File: config.mk
export PLATFORM = asap7
export DESIGN_NAME = pwm_phase_gate_ctrl
export DESIGN_NICKNAME = d
export VERILOG_FILES = /design/src/rtl/pwm_pkg.sv /design/src/rtl/pwm_sm_deadtime.sv /design/src/rtl/pwm_phase_gate_ctrl.sv
export SDC_FILE = /design/constraint.sdc
export NUM_CORES = 1
export LEC_CHECK = 0
export ABC_CLOCK_PERIOD_IN_PS = 335
export BUFFER_PORTS_ARGS = -buffer_cell BUFx2_ASAP7_75t_R
export CAP_MARGIN = 20
export CORE_MARGIN = 1.2
export CORE_UTILIZATION = 45
export CORNER = TC
export DETAILED_ROUTE_END_ITERATION = 7
export SLEW_MARGIN = 20
export SYNTH_ARGS = -nofsm -noshare
export SYNTH_HDL_FRONTEND = slang
export SYNTH_SLANG_ARGS = --single-unit
export TNS_END_PERCENT = 50
File: constraint.sdc
# times in ps, capacitances in fF
create_clock -name clk -period 335 [get_ports clk]
set_input_delay 67 -clock clk [delete_from_list [all_inputs] [get_ports clk]]
set_output_delay 67 -clock clk [all_outputs]
set_load 3 [all_outputs]
File: src/rtl/pwm_pkg.sv
`default_nettype none
// ============================================================================
// Module   : pwm_pkg
// Brief    : Shared state encoding, default sizes and PWM bus index helpers
//            for the per-phase gate sequencer.
// Revision : 1.0 - initial release
// ============================================================================
package pwm_pkg;

   localparam int N_SM_DEFAULT = 24;
   localparam int DT_W_DEFAULT = 8;

   // Sequencer states; encoding is visible on the state output port
   typedef enum logic [1:0] {
      ST_BLOCKED = 2'd0,
      ST_ARMING  = 2'd1,
      ST_RUN     = 2'd2,
      ST_FAULT   = 2'd3
   } pwm_state_t;

   // Bus position of the A (upper) switch of submodule sm
   function automatic int sm_a_idx(input int sm);
      return 2 * sm + 1;
   endfunction

   // Bus position of the B (lower) switch of submodule sm
   function automatic int sm_b_idx(input int sm);
      return 2 * sm;
   endfunction

endpackage
`default_nettype wire

File: src/rtl/pwm_sm_deadtime.sv
`default_nettype none
// ============================================================================
// Module   : pwm_sm_deadtime
// Brief    : One submodule's switching target, dead-time counter and
//            registered complementary A/B gate pair.
// Revision : 1.0 - initial release
// ============================================================================
module pwm_sm_deadtime
   import pwm_pkg::*;
#(
   parameter int DT_W = DT_W_DEFAULT
) (
   input  logic            clk,
   input  logic            rst_n,
   input  logic            preset,     // take cmd as target with no dead time
   input  logic            load,       // run-time command strobe
   input  logic            cmd,        // 1 = inserted (A on), 0 = bypassed (B on)
   input  logic [DT_W-1:0] dt,         // effective dead time, always >= 1
   input  logic            force_off,  // sequencer is not in RUN next cycle
   output logic            gate_a,
   output logic            gate_b,
   output logic            busy
);

   localparam logic [DT_W-1:0] c_DT_ONE = {{(DT_W-1){1'b0}}, 1'b1};

   logic            r_tgt;
   logic [DT_W-1:0] r_cnt;
   logic            r_a;
   logic            r_b;
   logic            w_change;
   logic            w_tgt_src;

   // A run-time command only matters when it differs from the current target;
   // a preset target drives the gates straight away on the arming exit edge
   always_comb begin
      w_change  = load && (cmd != r_tgt);
      w_tgt_src = preset ? cmd : r_tgt;
   end

   // Target, dead-time counter and gate registers
   always_ff @(posedge clk) begin
      if (!rst_n) begin
         r_tgt <= 1'b0;
         r_cnt <= '0;
         r_a   <= 1'b0;
         r_b   <= 1'b0;
      end else begin
         if (preset || w_change) begin
            r_tgt <= cmd;
         end

         // A retoggle mid-count reloads the full dead time
         if (force_off) begin
            r_cnt <= '0;
         end else if (w_change) begin
            r_cnt <= dt;
         end else if (r_cnt != '0) begin
            r_cnt <= r_cnt - c_DT_ONE;
         end

         // Gates follow the counter value before this edge, so a change
         // sampled now turns both switches off from the following edge
         if (force_off || (r_cnt != '0)) begin
            r_a <= 1'b0;
            r_b <= 1'b0;
         end else begin
            r_a <= w_tgt_src;
            r_b <= ~w_tgt_src;
         end
      end
   end

   assign gate_a = r_a;
   assign gate_b = r_b;
   assign busy   = (r_cnt != '0);

endmodule
`default_nettype wire

File: src/rtl/pwm_phase_gate_ctrl.sv
`default_nettype none
// ============================================================================
// Module   : pwm_phase_gate_ctrl
// Brief    : Per-phase gating sequencer: block/arm/run/fault control around
//            N_SM dead-time submodules producing the 2*N_SM PWM gate bus.
// Revision : 1.0 - initial release
// ============================================================================
module pwm_phase_gate_ctrl
   import pwm_pkg::*;
#(
   parameter int N_SM = N_SM_DEFAULT,
   parameter int DT_W = DT_W_DEFAULT
) (
   input  logic              clk,
   input  logic              rst_n,
   input  logic              enable,
   input  logic              fault,
   input  logic              fault_clr,
   input  logic [DT_W-1:0]   dt_cfg,
   input  logic              cmd_valid,
   input  logic [N_SM-1:0]   sm_cmd,
   output logic [2*N_SM-1:0] pwm_bus,
   output logic [1:0]        state,
   output logic              busy
);

   localparam logic [DT_W-1:0] c_DT_ONE = {{(DT_W-1){1'b0}}, 1'b1};

   pwm_state_t      r_state;
   pwm_state_t      w_state_nxt;
   logic [DT_W-1:0] r_arm_cnt;
   logic [DT_W-1:0] w_dt_eff;
   logic            w_arm_load;
   logic            w_sm_preset;
   logic            w_sm_load;
   logic            w_force_off;
   logic [N_SM-1:0] w_sm_a;
   logic [N_SM-1:0] w_sm_b;
   logic [N_SM-1:0] w_sm_busy;

   // A programmed dead time of zero still needs one cycle of both-off
   assign w_dt_eff = (dt_cfg == '0) ? c_DT_ONE : dt_cfg;

   // Sequencer state register
   always_ff @(posedge clk) begin
      if (!rst_n) begin
         r_state <= ST_BLOCKED;
      end else begin
         r_state <= w_state_nxt;
      end
   end

   // Next state and submodule controls; fault beats disable beats commands
   always_comb begin
      w_state_nxt = r_state;
      w_arm_load  = 1'b0;
      w_sm_preset = 1'b0;
      w_sm_load   = 1'b0;
      w_force_off = 1'b1;
      if (fault) begin
         w_state_nxt = ST_FAULT;
      end else begin
         case (r_state)
            ST_BLOCKED: begin
               if (enable) begin
                  w_state_nxt = ST_ARMING;
                  w_arm_load  = 1'b1;
                  w_sm_preset = 1'b1;
               end
            end
            ST_ARMING: begin
               if (!enable) begin
                  w_state_nxt = ST_BLOCKED;
               end else begin
                  w_sm_preset = cmd_valid;
                  if (r_arm_cnt <= c_DT_ONE) begin
                     w_state_nxt = ST_RUN;
                  end
               end
            end
            ST_RUN: begin
               if (!enable) begin
                  w_state_nxt = ST_BLOCKED;
               end else begin
                  w_sm_load = cmd_valid;
               end
            end
            ST_FAULT: begin
               if (fault_clr) begin
                  w_state_nxt = ST_BLOCKED;
               end
            end
            default: begin
               w_state_nxt = ST_BLOCKED;
            end
         endcase
      end
      // Gates are only ever released in RUN; decided from the next state so
      // fault and disable blank the bus on the very edge they take effect
      w_force_off = (w_state_nxt != ST_RUN);
   end

   // Arming interval counter: loaded on entry, counts down while arming
   always_ff @(posedge clk) begin
      if (!rst_n) begin
         r_arm_cnt <= '0;
      end else if (w_arm_load) begin
         r_arm_cnt <= w_dt_eff;
      end else if (w_state_nxt == ST_ARMING) begin
         r_arm_cnt <= r_arm_cnt - c_DT_ONE;
      end else begin
         r_arm_cnt <= '0;
      end
   end

   // One dead-time slice per submodule, gates placed A-above-B on the bus
   for (genvar gi = 0; gi < N_SM; gi++) begin : g_sm
      localparam int c_IDX_A = sm_a_idx(gi);
      localparam int c_IDX_B = sm_b_idx(gi);

      pwm_sm_deadtime #(
         .DT_W (DT_W)
      ) u_sm (
         .clk       (clk),
         .rst_n     (rst_n),
         .preset    (w_sm_preset),
         .load      (w_sm_load),
         .cmd       (sm_cmd[gi]),
         .dt        (w_dt_eff),
         .force_off (w_force_off),
         .gate_a    (w_sm_a[gi]),
         .gate_b    (w_sm_b[gi]),
         .busy      (w_sm_busy[gi])
      );

      assign pwm_bus[c_IDX_A] = w_sm_a[gi];
      assign pwm_bus[c_IDX_B] = w_sm_b[gi];
   end

   assign state = r_state;
   assign busy  = (r_state == ST_ARMING) || (|w_sm_busy);

endmodule
`default_nettype wire

==> results of run 1 <==
[worst max-delay path by stage]
stage                            from   end  slack [ps]  cells past startpoint
4_1_cts         g_sm[8].u_sm.r_cnt[0]  busy         -95                      6
3_3_place_gp    g_sm[5].u_sm.r_cnt[4]  busy          -2                      6
2_1_floorplan  g_sm[13].u_sm.r_cnt[0]  busy           3                      5
6_report       g_sm[11].u_sm.r_cnt[0]  busy         -87                      6
3_5_place_dp    g_sm[5].u_sm.r_cnt[3]  busy          -4                      6
5_1_grt         g_sm[8].u_sm.r_cnt[3]  busy         -99                      6
[cells in the final DEF (no fill, tap or decap), drive strengths merged]
cell,Yosys,final
NOR3,24,24
AND5,7,7
NAND2,106,106
AOI21,57,57
OR2,16,16
AO22,5,5
AOI211,6,6
AND2,77,77
XOR2,2,2
AO221,27,27
BUF,124,298
XNOR2,80,80
NAND3,3,3
OR4,11,11
NOR2,65,65
INV,86,89
OA211,146,146
OA21,102,102
OR3,29,29
AO32,2,2
DFFHQN,274,274
OAI21,4,4
AND4,64,64
AO21,60,60
AND3,197,197
[stage by stage]
| step | TNS, ps | setup WS (ps) | area (µm²) |
|---|---|---|---|
| floorplan | 0 | 3.156 | 209.7 |
| global placement | -2.245 | -2.245 | 228.0 |
| detailed placement | -4.430 | -4.430 | 228.0 |
| CTS | -94.96 | -94.96 | 234.5 |
| global route | -98.54 | -98.54 | 234.5 |
| finish | -87.14 | -87.14 | 234.5 |
[flip-flops by register name (all words and copies together), names as in the netlist]
register	count
g_sm.u_sm.gate_b	24
state	2
g_sm.u_sm.gate_a	24
g_sm.u_sm.r_cnt	192
g_sm.u_sm.r_tgt	24
r_arm_cnt	8
[where the power goes]
part | switching [mW] | leakage, nW | internal (mW) | total, mW
registers | 0.0105 | 60.1 | 0.989 | 1.00
logic | 0.109 | 191 | 0.0740 | 0.183
clock network | 0.347 | 9.89 | 0.391 | 0.738
total | 0.466 | 261 | 1.45 | 1.92
[timing repair]
| item | 4_1_cts | 5_1_grt |
|---|---|---|
| resized for setup | 1 | 0 |
| setup endpoints to repair | 1 | 1 |
| pin swaps | 5 | 3 |
[synthesized netlist by cell type, drive strengths merged (11+ instances only)]
master	count	share of area, %
AOI21	57	3.2
OR2	16	0.67
AND4	64	3.3
DFFHQN	274	38
AND2	77	3.2
OA211	146	8.1
BUF	124	4.7
OR3	29	1.2
OR4	11	0.54
XNOR2	80	6.1
NOR3	24	1.8
NAND2	106	4.5
INV	86	1.8
OA21	102	5.0
AO221	27	1.9
AO21	60	2.5
AND3	197	8.2
NOR2	65	2.7
[logic make-up (layout without fill, tap and decap cells)]
logic type / Yosys count / count (layout) / share of synthesized area (%)
and+or+nand+nor: 599 / 599 / 27.22
buffers and inverters: 210 / 387 / 6.499
AOI/OAI and AO/OA: 409 / 409 / 21.83
xor gates and xnor gates: 82 / 82 / 6.284
DFF: 274 / 274 / 38.17
[per-layer routing]
| metal | share of wire (%) | vias up | track usage (%) |
|---|---|---|---|
| M7 | 0 | - | 0 |
| M3 | 48 | 764 | 19.43 |
| M5 | 1.6 | 0 | 1.410 |
| M4 | 8.4 | 77 | 1.648 |
| M1 | - | 5902 | - |
| M2 | 42 | 8344 | 23.44 |
| M6 | 0 | 0 | 0 |
[final cells by class]
class	instances	share of cell area (%)
Sequential cell	274	34.06
Tap cell	158	1.964
Multi-Input combinational cell	1090	49.54
Clock inverter	3	0.1119
Inverter	86	1.616
Timing Repair Buffer	273	10.04
Clock buffer	25	2.667
==> metrics.txt, run 1 <==
outcome finished with violations; failing checks negative setup slack; distinct cell type count after synthesis 33; Slew Limit Headroom 67.57%; input/output buffers 88; Arr. time, crit path 355 ps; worst hold path startpoint sm_cmd[12]; DRT antenna net count 0; area growth from synthesis to layout 12.07%; Synth Register Bits 274; M4 wire length 394 µm; M2 WL 1960 µm; P_leak 260.7 nW; clock buffer depth 3; htree depth 1; CTS tree built; worst-margin pin slew 103.8 ps; total gr overflow 0; Primary FF master, synth DFFHQNx1; area of the multi-input gates 116.2 µm²; Rows 79; Final Hold Fails 0; GRT Total Usage 9.485%; Worst path most repeated cell OR4x1; Post-Syn Area per Cell 0.1330 µm²; Die Width 23.97 µm; Core Area 458.4 µm²; worst-path cell chain AND4x1 -> NAND2x1 -> OR4x1 -> OR4x1 -> OR4x1 -> BUFx3; diode count 0; Mapped Area 209.3 µm²; DR WL M3 2283 µm; family with the most delay on the worst path simple AND/OR/NAND/NOR gates; max-slew violation count 0; Ports 89; Reg area 79.90 µm²; setup slack, reg-to-reg 9 ps; post-DP HPWL 3114 µm; initial DRC count 344; via count 15087; average wire per standard cell 2.470 µm; Setup CP Type flip-flop to primary output; first-pass GRT wire length 7223 µm; Gate Count Post-Synth 1574; Max Cap Viol 0; critical path launch point type flip-flop; R2R cell count 6; vias in the first global route 13780; WHS Endpoint g_sm[12].u_sm.r_tgt; Final Non-Filler Cells 1909; Peak VDD IR 4911 µV; CP required 268 ps; Setup Viol. Count Final 1; placer congestion estimate 0.5682; Tcrit/Tclk final 126.0%; worst skew pair latency 87 ps; final core utilization 51.16%; clk sink count 274; final WL 4716 µm; Max FO, Critical Path 5; Slowest cell on crit path DFFHQNx1; Yosys Warn Count 1; FFs w/ async S/R, synth 0%; fraction of layout cells with a size suffix above 1 43.58%; # DRC 0; Worst-path clk slew 17 ps; Crit path largest cell delay 70 ps; postcts setup bufs 0; fill cell count 2299; cts bufs inserted 17; largest net degree at the start of global routing 41; CP bufs+invs 1; worst hold path type primary input to flip-flop; R2R Path Start state[1]; sequential share of the synthesized area 38.17%; initial core utilization 45.66%; Die H 23.97 µm; Critical Path End Type primary output; Post-Syn Nets 1612; # hold bufs at CTS 0; pwr/cell area 8189 nW/µm²; hold slack 15.68 ps; hold path cells 2; worst r2r dst g_sm[9].u_sm.r_cnt[2]; Worst Skew 8.545 ps; clock tree root driver cell BUFx8; fin worst setup slack -87.14 ps; Final nets 1780; Vias per Instance 7.903; Power Total 1.921 mW; Peak Freq 2.369 GHz; Final min period 422.1 ps; Initial DRT Pass Iterations 4; RSZ-0062 raised after global routing true; Die Area 574.4 µm²; Cells after DPL 1881
(Power assumes the default switching activity.)
==> inputs of run 2 (changes only) <==
--- a/config.mk
+++ b/config.mk
@@ -6,14 +6,17 @@
 export NUM_CORES = 1
 export LEC_CHECK = 0
 export ABC_CLOCK_PERIOD_IN_PS = 335
-export BUFFER_PORTS_ARGS = -buffer_cell BUFx2_ASAP7_75t_R
 export CAP_MARGIN = 20
 export CORE_MARGIN = 1.2
 export CORE_UTILIZATION = 45
 export CORNER = TC
 export DETAILED_ROUTE_END_ITERATION = 7
+export DONT_BUFFER_PORTS = 1
+export RECOVER_POWER = 25
 export SLEW_MARGIN = 20
 export SYNTH_ARGS = -nofsm -noshare
 export SYNTH_HDL_FRONTEND = slang
+export SYNTH_HIERARCHICAL = 1
+export SYNTH_MINIMUM_KEEP_SIZE = 0
 export SYNTH_SLANG_ARGS = --single-unit
 export TNS_END_PERCENT = 50
==> run 2 against run 1 <==
The flow still finishes with violations (negative setup slack). Total power up 0.56%. Clock skew fell by 0.090 ps. Global-route usage shrank 0.20 points. Maximum frequency decreased by 4.3%. Die area grew 2.5%. Combinational power up 4%. Count of clock-buffer cells in the layout unchanged. Register-to-register slack worse by 45 ps. Wire length grew 0.28%. Non-clock buffer count shrank 57. Synthesized cell count fell by 0.76%. Area after synthesis up 2.8%.
==> metrics.txt, run 2 <==
outcome finished with violations; failing checks negative setup slack; area growth from synthesis to layout 11.35%; Max FO, Critical Path 2; CTS tree built; fraction of layout cells with a size suffix above 1 45.39%; worst r2r dst g_sm[16].u_sm/r_cnt[6]; average wire per standard cell 2.468 µm; worst hold path type primary input to flip-flop; input/output buffers 0; Mapped Area 215.1 µm²; Setup CP Type flip-flop to primary output; synth cell count leaders 274 x DFFHQNx1, 178 x AND2x2, 124 x INVx1; Synth Register Bits 274; Yosys Warn Count 56; max reg flops 192; distinct cell type count after synthesis 28; P_leak 260.4 nW; setup slack, reg-to-reg -36 ps; Peak VDD IR 6265 µV; worst skew pair latency 87 ps; Critical Path End Type primary output; Die Width 24.26 µm; Initial DRT Pass Iterations 4; largest net degree at the start of global routing 77; Final nets 1786; Slew Limit Headroom 32.65%; Largest Register g_sm.u_sm/r_cnt; hold path cells 1; most frequent cells in the layout 274 x DFFHQNx1, 177 x AND2x2, 163 x BUFx3, 124 x INVx1, 100 x OA21x2; Gate Count Post-Synth 1562; Final min period 441.3 ps; diode count 0; max-slew violation count 0; pwr/cell area 8064 nW/µm²; sequential share of the synthesized area 37.15%; Core Area 471.2 µm²; first-pass GRT wire length 7192 µm; worst hold path startpoint dt_cfg[3]; clk sink count 274; RSZ-0062 raised after global routing true; Crit path largest cell delay 55 ps; leading post-synthesis cells by cell area DFFHQNx1 37%, AND2x2 7.2%, XNOR2x2 5.7%; CP required 268 ps; Primary FF master, synth DFFHQNx1; family with the most delay on the worst path simple AND/OR/NAND/NOR gates; final WL 4729 µm; total gr overflow 0; Ports 89; worst-margin pin slew 215.5 ps; worst-path cell chain AND4x1 -> NAND2x2 -> OR4x1 -> OR5x1 -> OR5x1 -> OR4x1; WHS Endpoint g_sm[7].u_sm/r_cnt[3]; GRT Total Usage 9.281%; M2 WL 2005 µm; Tcrit/Tclk final 131.7%; Worst-path clk slew 15 ps; via count 15577; initial core utilization 45.64%; Worst Skew 8.454 ps; Vias per Instance 8.130; CP bufs+invs 0; M4 wire length 363 µm; Top Metal Used M5; vias in the first global route 13755; DR WL M3 2260 µm; area leader, netlist DFFHQNx1; Arr. time, crit path 374 ps; Die Area 588.6 µm²; R2R Path Start state[0]; Setup TNS Final -1159 ps; critical path launch point type flip-flop; Slowest cell on crit path DFFHQNx1; FFs w/ async S/R, synth 0%; Area after DPL 230.2 µm²; clock tree root driver cell BUFx8; placer congestion estimate 0.5443; Peak Freq 2.266 GHz; # DRC 0; count leader, synth DFFHQNx1; Post-Syn Area per Cell 0.1377 µm²; share of the synthesized area in the top cell type 37.15%; initial DRC count 423; DRT antenna net count 0; fin worst setup slack -106.3 ps; Rows 80; clock buffer depth 3; Max Cap Viol 0; Die H 24.26 µm; R2R cell count 7; fill cell count 2380; htree depth 1; Setup Viol. Count Final 67; Final Hold Fails 0; Post-Syn Nets 1600; cell area after layout 239.5 µm²; cts bufs inserted 17; post-DP HPWL 2954 µm; commonest non-fill, non-tap cell in the layout DFFHQNx1
[run 2: layout make-up]
class                           count  area [µm²]  share of cell area, %
Multi-Input combinational cell   1115       124.3                  51.90
Timing Repair Buffer              216       18.66                  7.792
Inverter                          124       5.424                  2.265
Sequential cell                   274       79.90                  33.36
Clock inverter                      2      0.1458                0.06088
Tap cell                          160       4.666                  1.948
Clock buffer                       25       6.401                  2.672
[run 2: routing by layer]
layer,global-route usage (%),vias to the layer above
M4,1.650,87
M1,-,6092
M7,0,-
M6,0,0
M5,1.551,0
M2,23.31,8674
M3,18.57,724
[run 2: what timing repair did]
action | 4_1_cts | 5_1_grt
pin swaps | 1 | 5
resized for setup | 1 | 4
setup buffers | 4 | 2
setup endpoints to repair | 1 | 29
endpoints found under the hold margin | 57 | 4
hold buffers | 33 | 4
[run 2: worst max-delay path by stage]
stage	cells after the start	slack, ps	startpoint	endpoint
2_1_floorplan	7	-27	g_sm[2].u_sm/r_cnt[0]	busy
3_3_place_gp	6	-21	g_sm[13].u_sm/r_cnt[5]	busy
3_5_place_dp	6	-26	g_sm[13].u_sm/r_cnt[5]	busy
4_1_cts	6	-112	g_sm[2].u_sm/r_cnt[7]	busy
5_1_grt	6	-118	g_sm[2].u_sm/r_cnt[5]	busy
6_report	6	-106	g_sm[2].u_sm/r_cnt[1]	busy
[run 2: logic make-up after synthesis]
| kind of cell | count (synthesis) | share of synthesized area, % |
|---|---|---|
| buf+inv | 173 | 5.159 |
| flops | 274 | 37.15 |
| compound gates | 453 | 25.49 |
| xor+xnor | 76 | 5.667 |
| simple gates | 586 | 26.54 |
[run 2: power breakdown]
part	switching (mW)	internal [mW]	total [mW]
combinational	0.111	0.0790	0.190
clock	0.340	0.401	0.741
sequential	0.0109	0.990	1.00
total	0.461	1.47	1.93
[run 2: metrics by stage]
step                util [%]  total power, mW  cells  setup slack (ps)  hold WS (ps)
global placement       48.86            1.211   1846            -20.77         77.45
finish                 50.83            1.931   1916            -106.3         4.429
CTS                    50.83            1.943   1910            -112.2        0.2841
detailed placement     48.86            1.211   1846            -26.01         77.40
floorplan                  -            1.186   1562            -27.04         74.82
global route           50.83            1.977   1916            -117.9       0.06647
==> inputs of run 3 (changes only) <==
--- a/config.mk
+++ b/config.mk
@@ -5,10 +5,10 @@
 export SDC_FILE = /design/constraint.sdc
 export NUM_CORES = 1
 export LEC_CHECK = 0
-export ABC_CLOCK_PERIOD_IN_PS = 335
+export ABC_CLOCK_PERIOD_IN_PS = 540
 export CAP_MARGIN = 20
 export CORE_MARGIN = 1.2
-export CORE_UTILIZATION = 45
+export CORE_UTILIZATION = 40
 export CORNER = TC
 export DETAILED_ROUTE_END_ITERATION = 7
 export DONT_BUFFER_PORTS = 1
==> constraint.sdc (replaced) <==
# times in ps, capacitances in fF
create_clock -name clk -period 540 [get_ports clk]
set_input_delay 108 -clock clk [delete_from_list [all_inputs] [get_ports clk]]
set_output_delay 108 -clock clk [all_outputs]
set_load 3 [all_outputs]
==> run 3 against run 2 <==
The flow now finishes without violations. Die area grew 11%. Largest power group unchanged. Highest routed layer unchanged. Sequential share of layout area grew 2.4 points. Global-route usage shrank 1.2 points.
==> metrics.txt, run 3 (synthesized netlist as in run 2, its figures left out) <==
Max Cap Viol 0; Vias per Instance 8.387; Clock power frac 38.7%; Arr. time, crit path 424 ps; Max FO, Critical Path 4; Worst Skew 8.307 ps; Final nets 1597; Slowest cell on crit path DFFHQNx1; critical path launch point type flip-flop; Initial DRT Pass Iterations 4; R2R Path Start state[1]; Die H 25.59 µm; Final Non-Filler Cells 1738; fin worst setup slack 8.382 ps; clock buffer depth 3; worst hold path type primary input to flip-flop; largest net degree at the start of global routing 92; setup slack, reg-to-reg 140 ps; initial DRC count 450; RSZ-0062 raised after global routing false; Area after DPL 215.5 µm²; worst skew pair latency 86 ps; Rows 85; Ports 89; total gr overflow 0; cell area after layout 223.4 µm²; GRT Total Usage 8.086%; CTS tree built; Worst-path clk slew 17 ps; Cells after DPL 1695; Setup CP Type flip-flop to primary output; most frequent cells in the layout 274 x DFFHQNx1, 178 x AND2x2, 124 x INVx1, 100 x OA21x2, 99 x OA211x2; max-slew violation count 0; final WL 4533 µm; P_leak 225.9 nW; sequential power share 52.2%; average wire per standard cell 2.608 µm; switching pwr 0.2886 mW; placer congestion estimate 0.5368; # DRC 0; Die Area 654.7 µm²; Peak VDD IR 2537 µV; via count 14577; Largest Register g_sm.u_sm/r_cnt; pre-CTS WS 93.45 ps; worst-path cell chain AND4x2 -> NAND2x2 -> OR4x1 -> OR5x1 -> OR5x1 -> OR4x1; worst-margin pin slew 231.4 ps; Peak Freq 1.881 GHz; clock tree root driver cell BUFx8; Setup Viol. Count Final 0; Combinational Power Share 9.0%; worst r2r dst g_sm[13].u_sm/r_cnt[1]; Final Hold Fails 0; area growth from synthesis to layout 3.844%; family with the most delay on the worst path simple AND/OR/NAND/NOR gates; Setup TNS Final 0 ps; htree depth 1; Net Sw Frac 24.29%; CP Launch Point g_sm[13].u_sm/r_cnt[6]; post-DP HPWL 2757 µm; initial core utilization 40.55%; Critical Path End Type primary output; outcome finished, final reports clean; diode count 0; Power Total 1.188 mW; Die Width 25.59 µm; CP required 432 ps; input/output buffers 0; CP Depth 6; internal power 0.8993 mW; Crit path largest cell delay 65 ps; Tcrit/Tclk final 98.45%; Worst Setup EP busy; R2R cell count 7; Final min period 531.6 ps; first-pass GRT wire length 6940 µm; commonest non-fill, non-tap cell in the layout DFFHQNx1; Slew Limit Headroom 27.70%; DRT antenna net count 0; CP bufs+invs 0; cts bufs inserted 17; vias in the first global route 13160; pwr/cell area 5320 nW/µm²; Core Area 530.4 µm²; max reg flops 192; fraction of layout cells with a size suffix above 1 38.58%; clk sink count 274
==> run 3: cell type report <==
class,count,area [µm²]
fill,2477,307.1
timing repair buffer,27,2.435
inverter,124,5.424
multi-input combinational,1115,124.1
tap,170,4.957
clock buffer,25,6.269
clock inverter,3,0.2770
sequential,274,79.90
==> run 3: worst register-to-register path, stage delays in order (launching register included) <==
cell      delay (ps)
DFFHQNx1          62
INVx1             36
AND2x2            28
AND3x1            41
BUFx6f            46
AOI22x1          116
AO32x1            44
AND2x2            21
==> run 3: how the worst min path moves through the flow <==
stage                           startpoint                     end  cells after the start
floorplan            g_sm[0].u_sm/r_cnt[7]   g_sm[0].u_sm/r_cnt[7]                      2
global placement     g_sm[9].u_sm/r_cnt[7]   g_sm[9].u_sm/r_cnt[7]                      2
detailed placement  g_sm[12].u_sm/r_cnt[7]  g_sm[12].u_sm/r_cnt[7]                      2
CTS                             sm_cmd[11]     g_sm[11].u_sm/r_tgt                      1
global route                     sm_cmd[9]      g_sm[9].u_sm/r_tgt                      1
finish                           sm_cmd[4]      g_sm[4].u_sm/r_tgt                      1
==> run 3: layer usage <==
metal	vias to the layer above	global-route usage (%)	routed length, µm
M1	5715	-	-
M2	8172	19.77	1885
M3	602	16.24	2199
M4	88	1.405	307
M5	0	1.812	140
M6	0	0	0
M7	-	0	0
==> run 3: power by group through the flow <==
| stage | Sequential [mW] | Clock, mW | Combinational [mW] |
|---|---|---|---|
| after floorplan | 0.640 | 0 | 0.0953 |
| after CTS | 0.622 | 0.467 | 0.107 |
| final | 0.621 | 0.460 | 0.107 |
| after detailed placement | 0.641 | 0 | 0.107 |
| after global routing | 0.620 | 0.483 | 0.113 |
| after global placement | 0.641 | 0 | 0.106 |
==> run 3: stage by stage <==
step,util (%),hold slack [ps]
2_1_floorplan,-,74.82
3_3_place_gp,40.64,77.10
3_5_place_dp,40.64,76.84
4_1_cts,41.89,32.63
5_1_grt,42.11,32.12
6_report,42.11,37.32
==> run 3: timing repair <==
action	CTS	global route
hold buffers	0	0
pin swaps	0	3
setup endpoints to repair	1	1
gates resized for setup	0	0
setup buffers	1	14
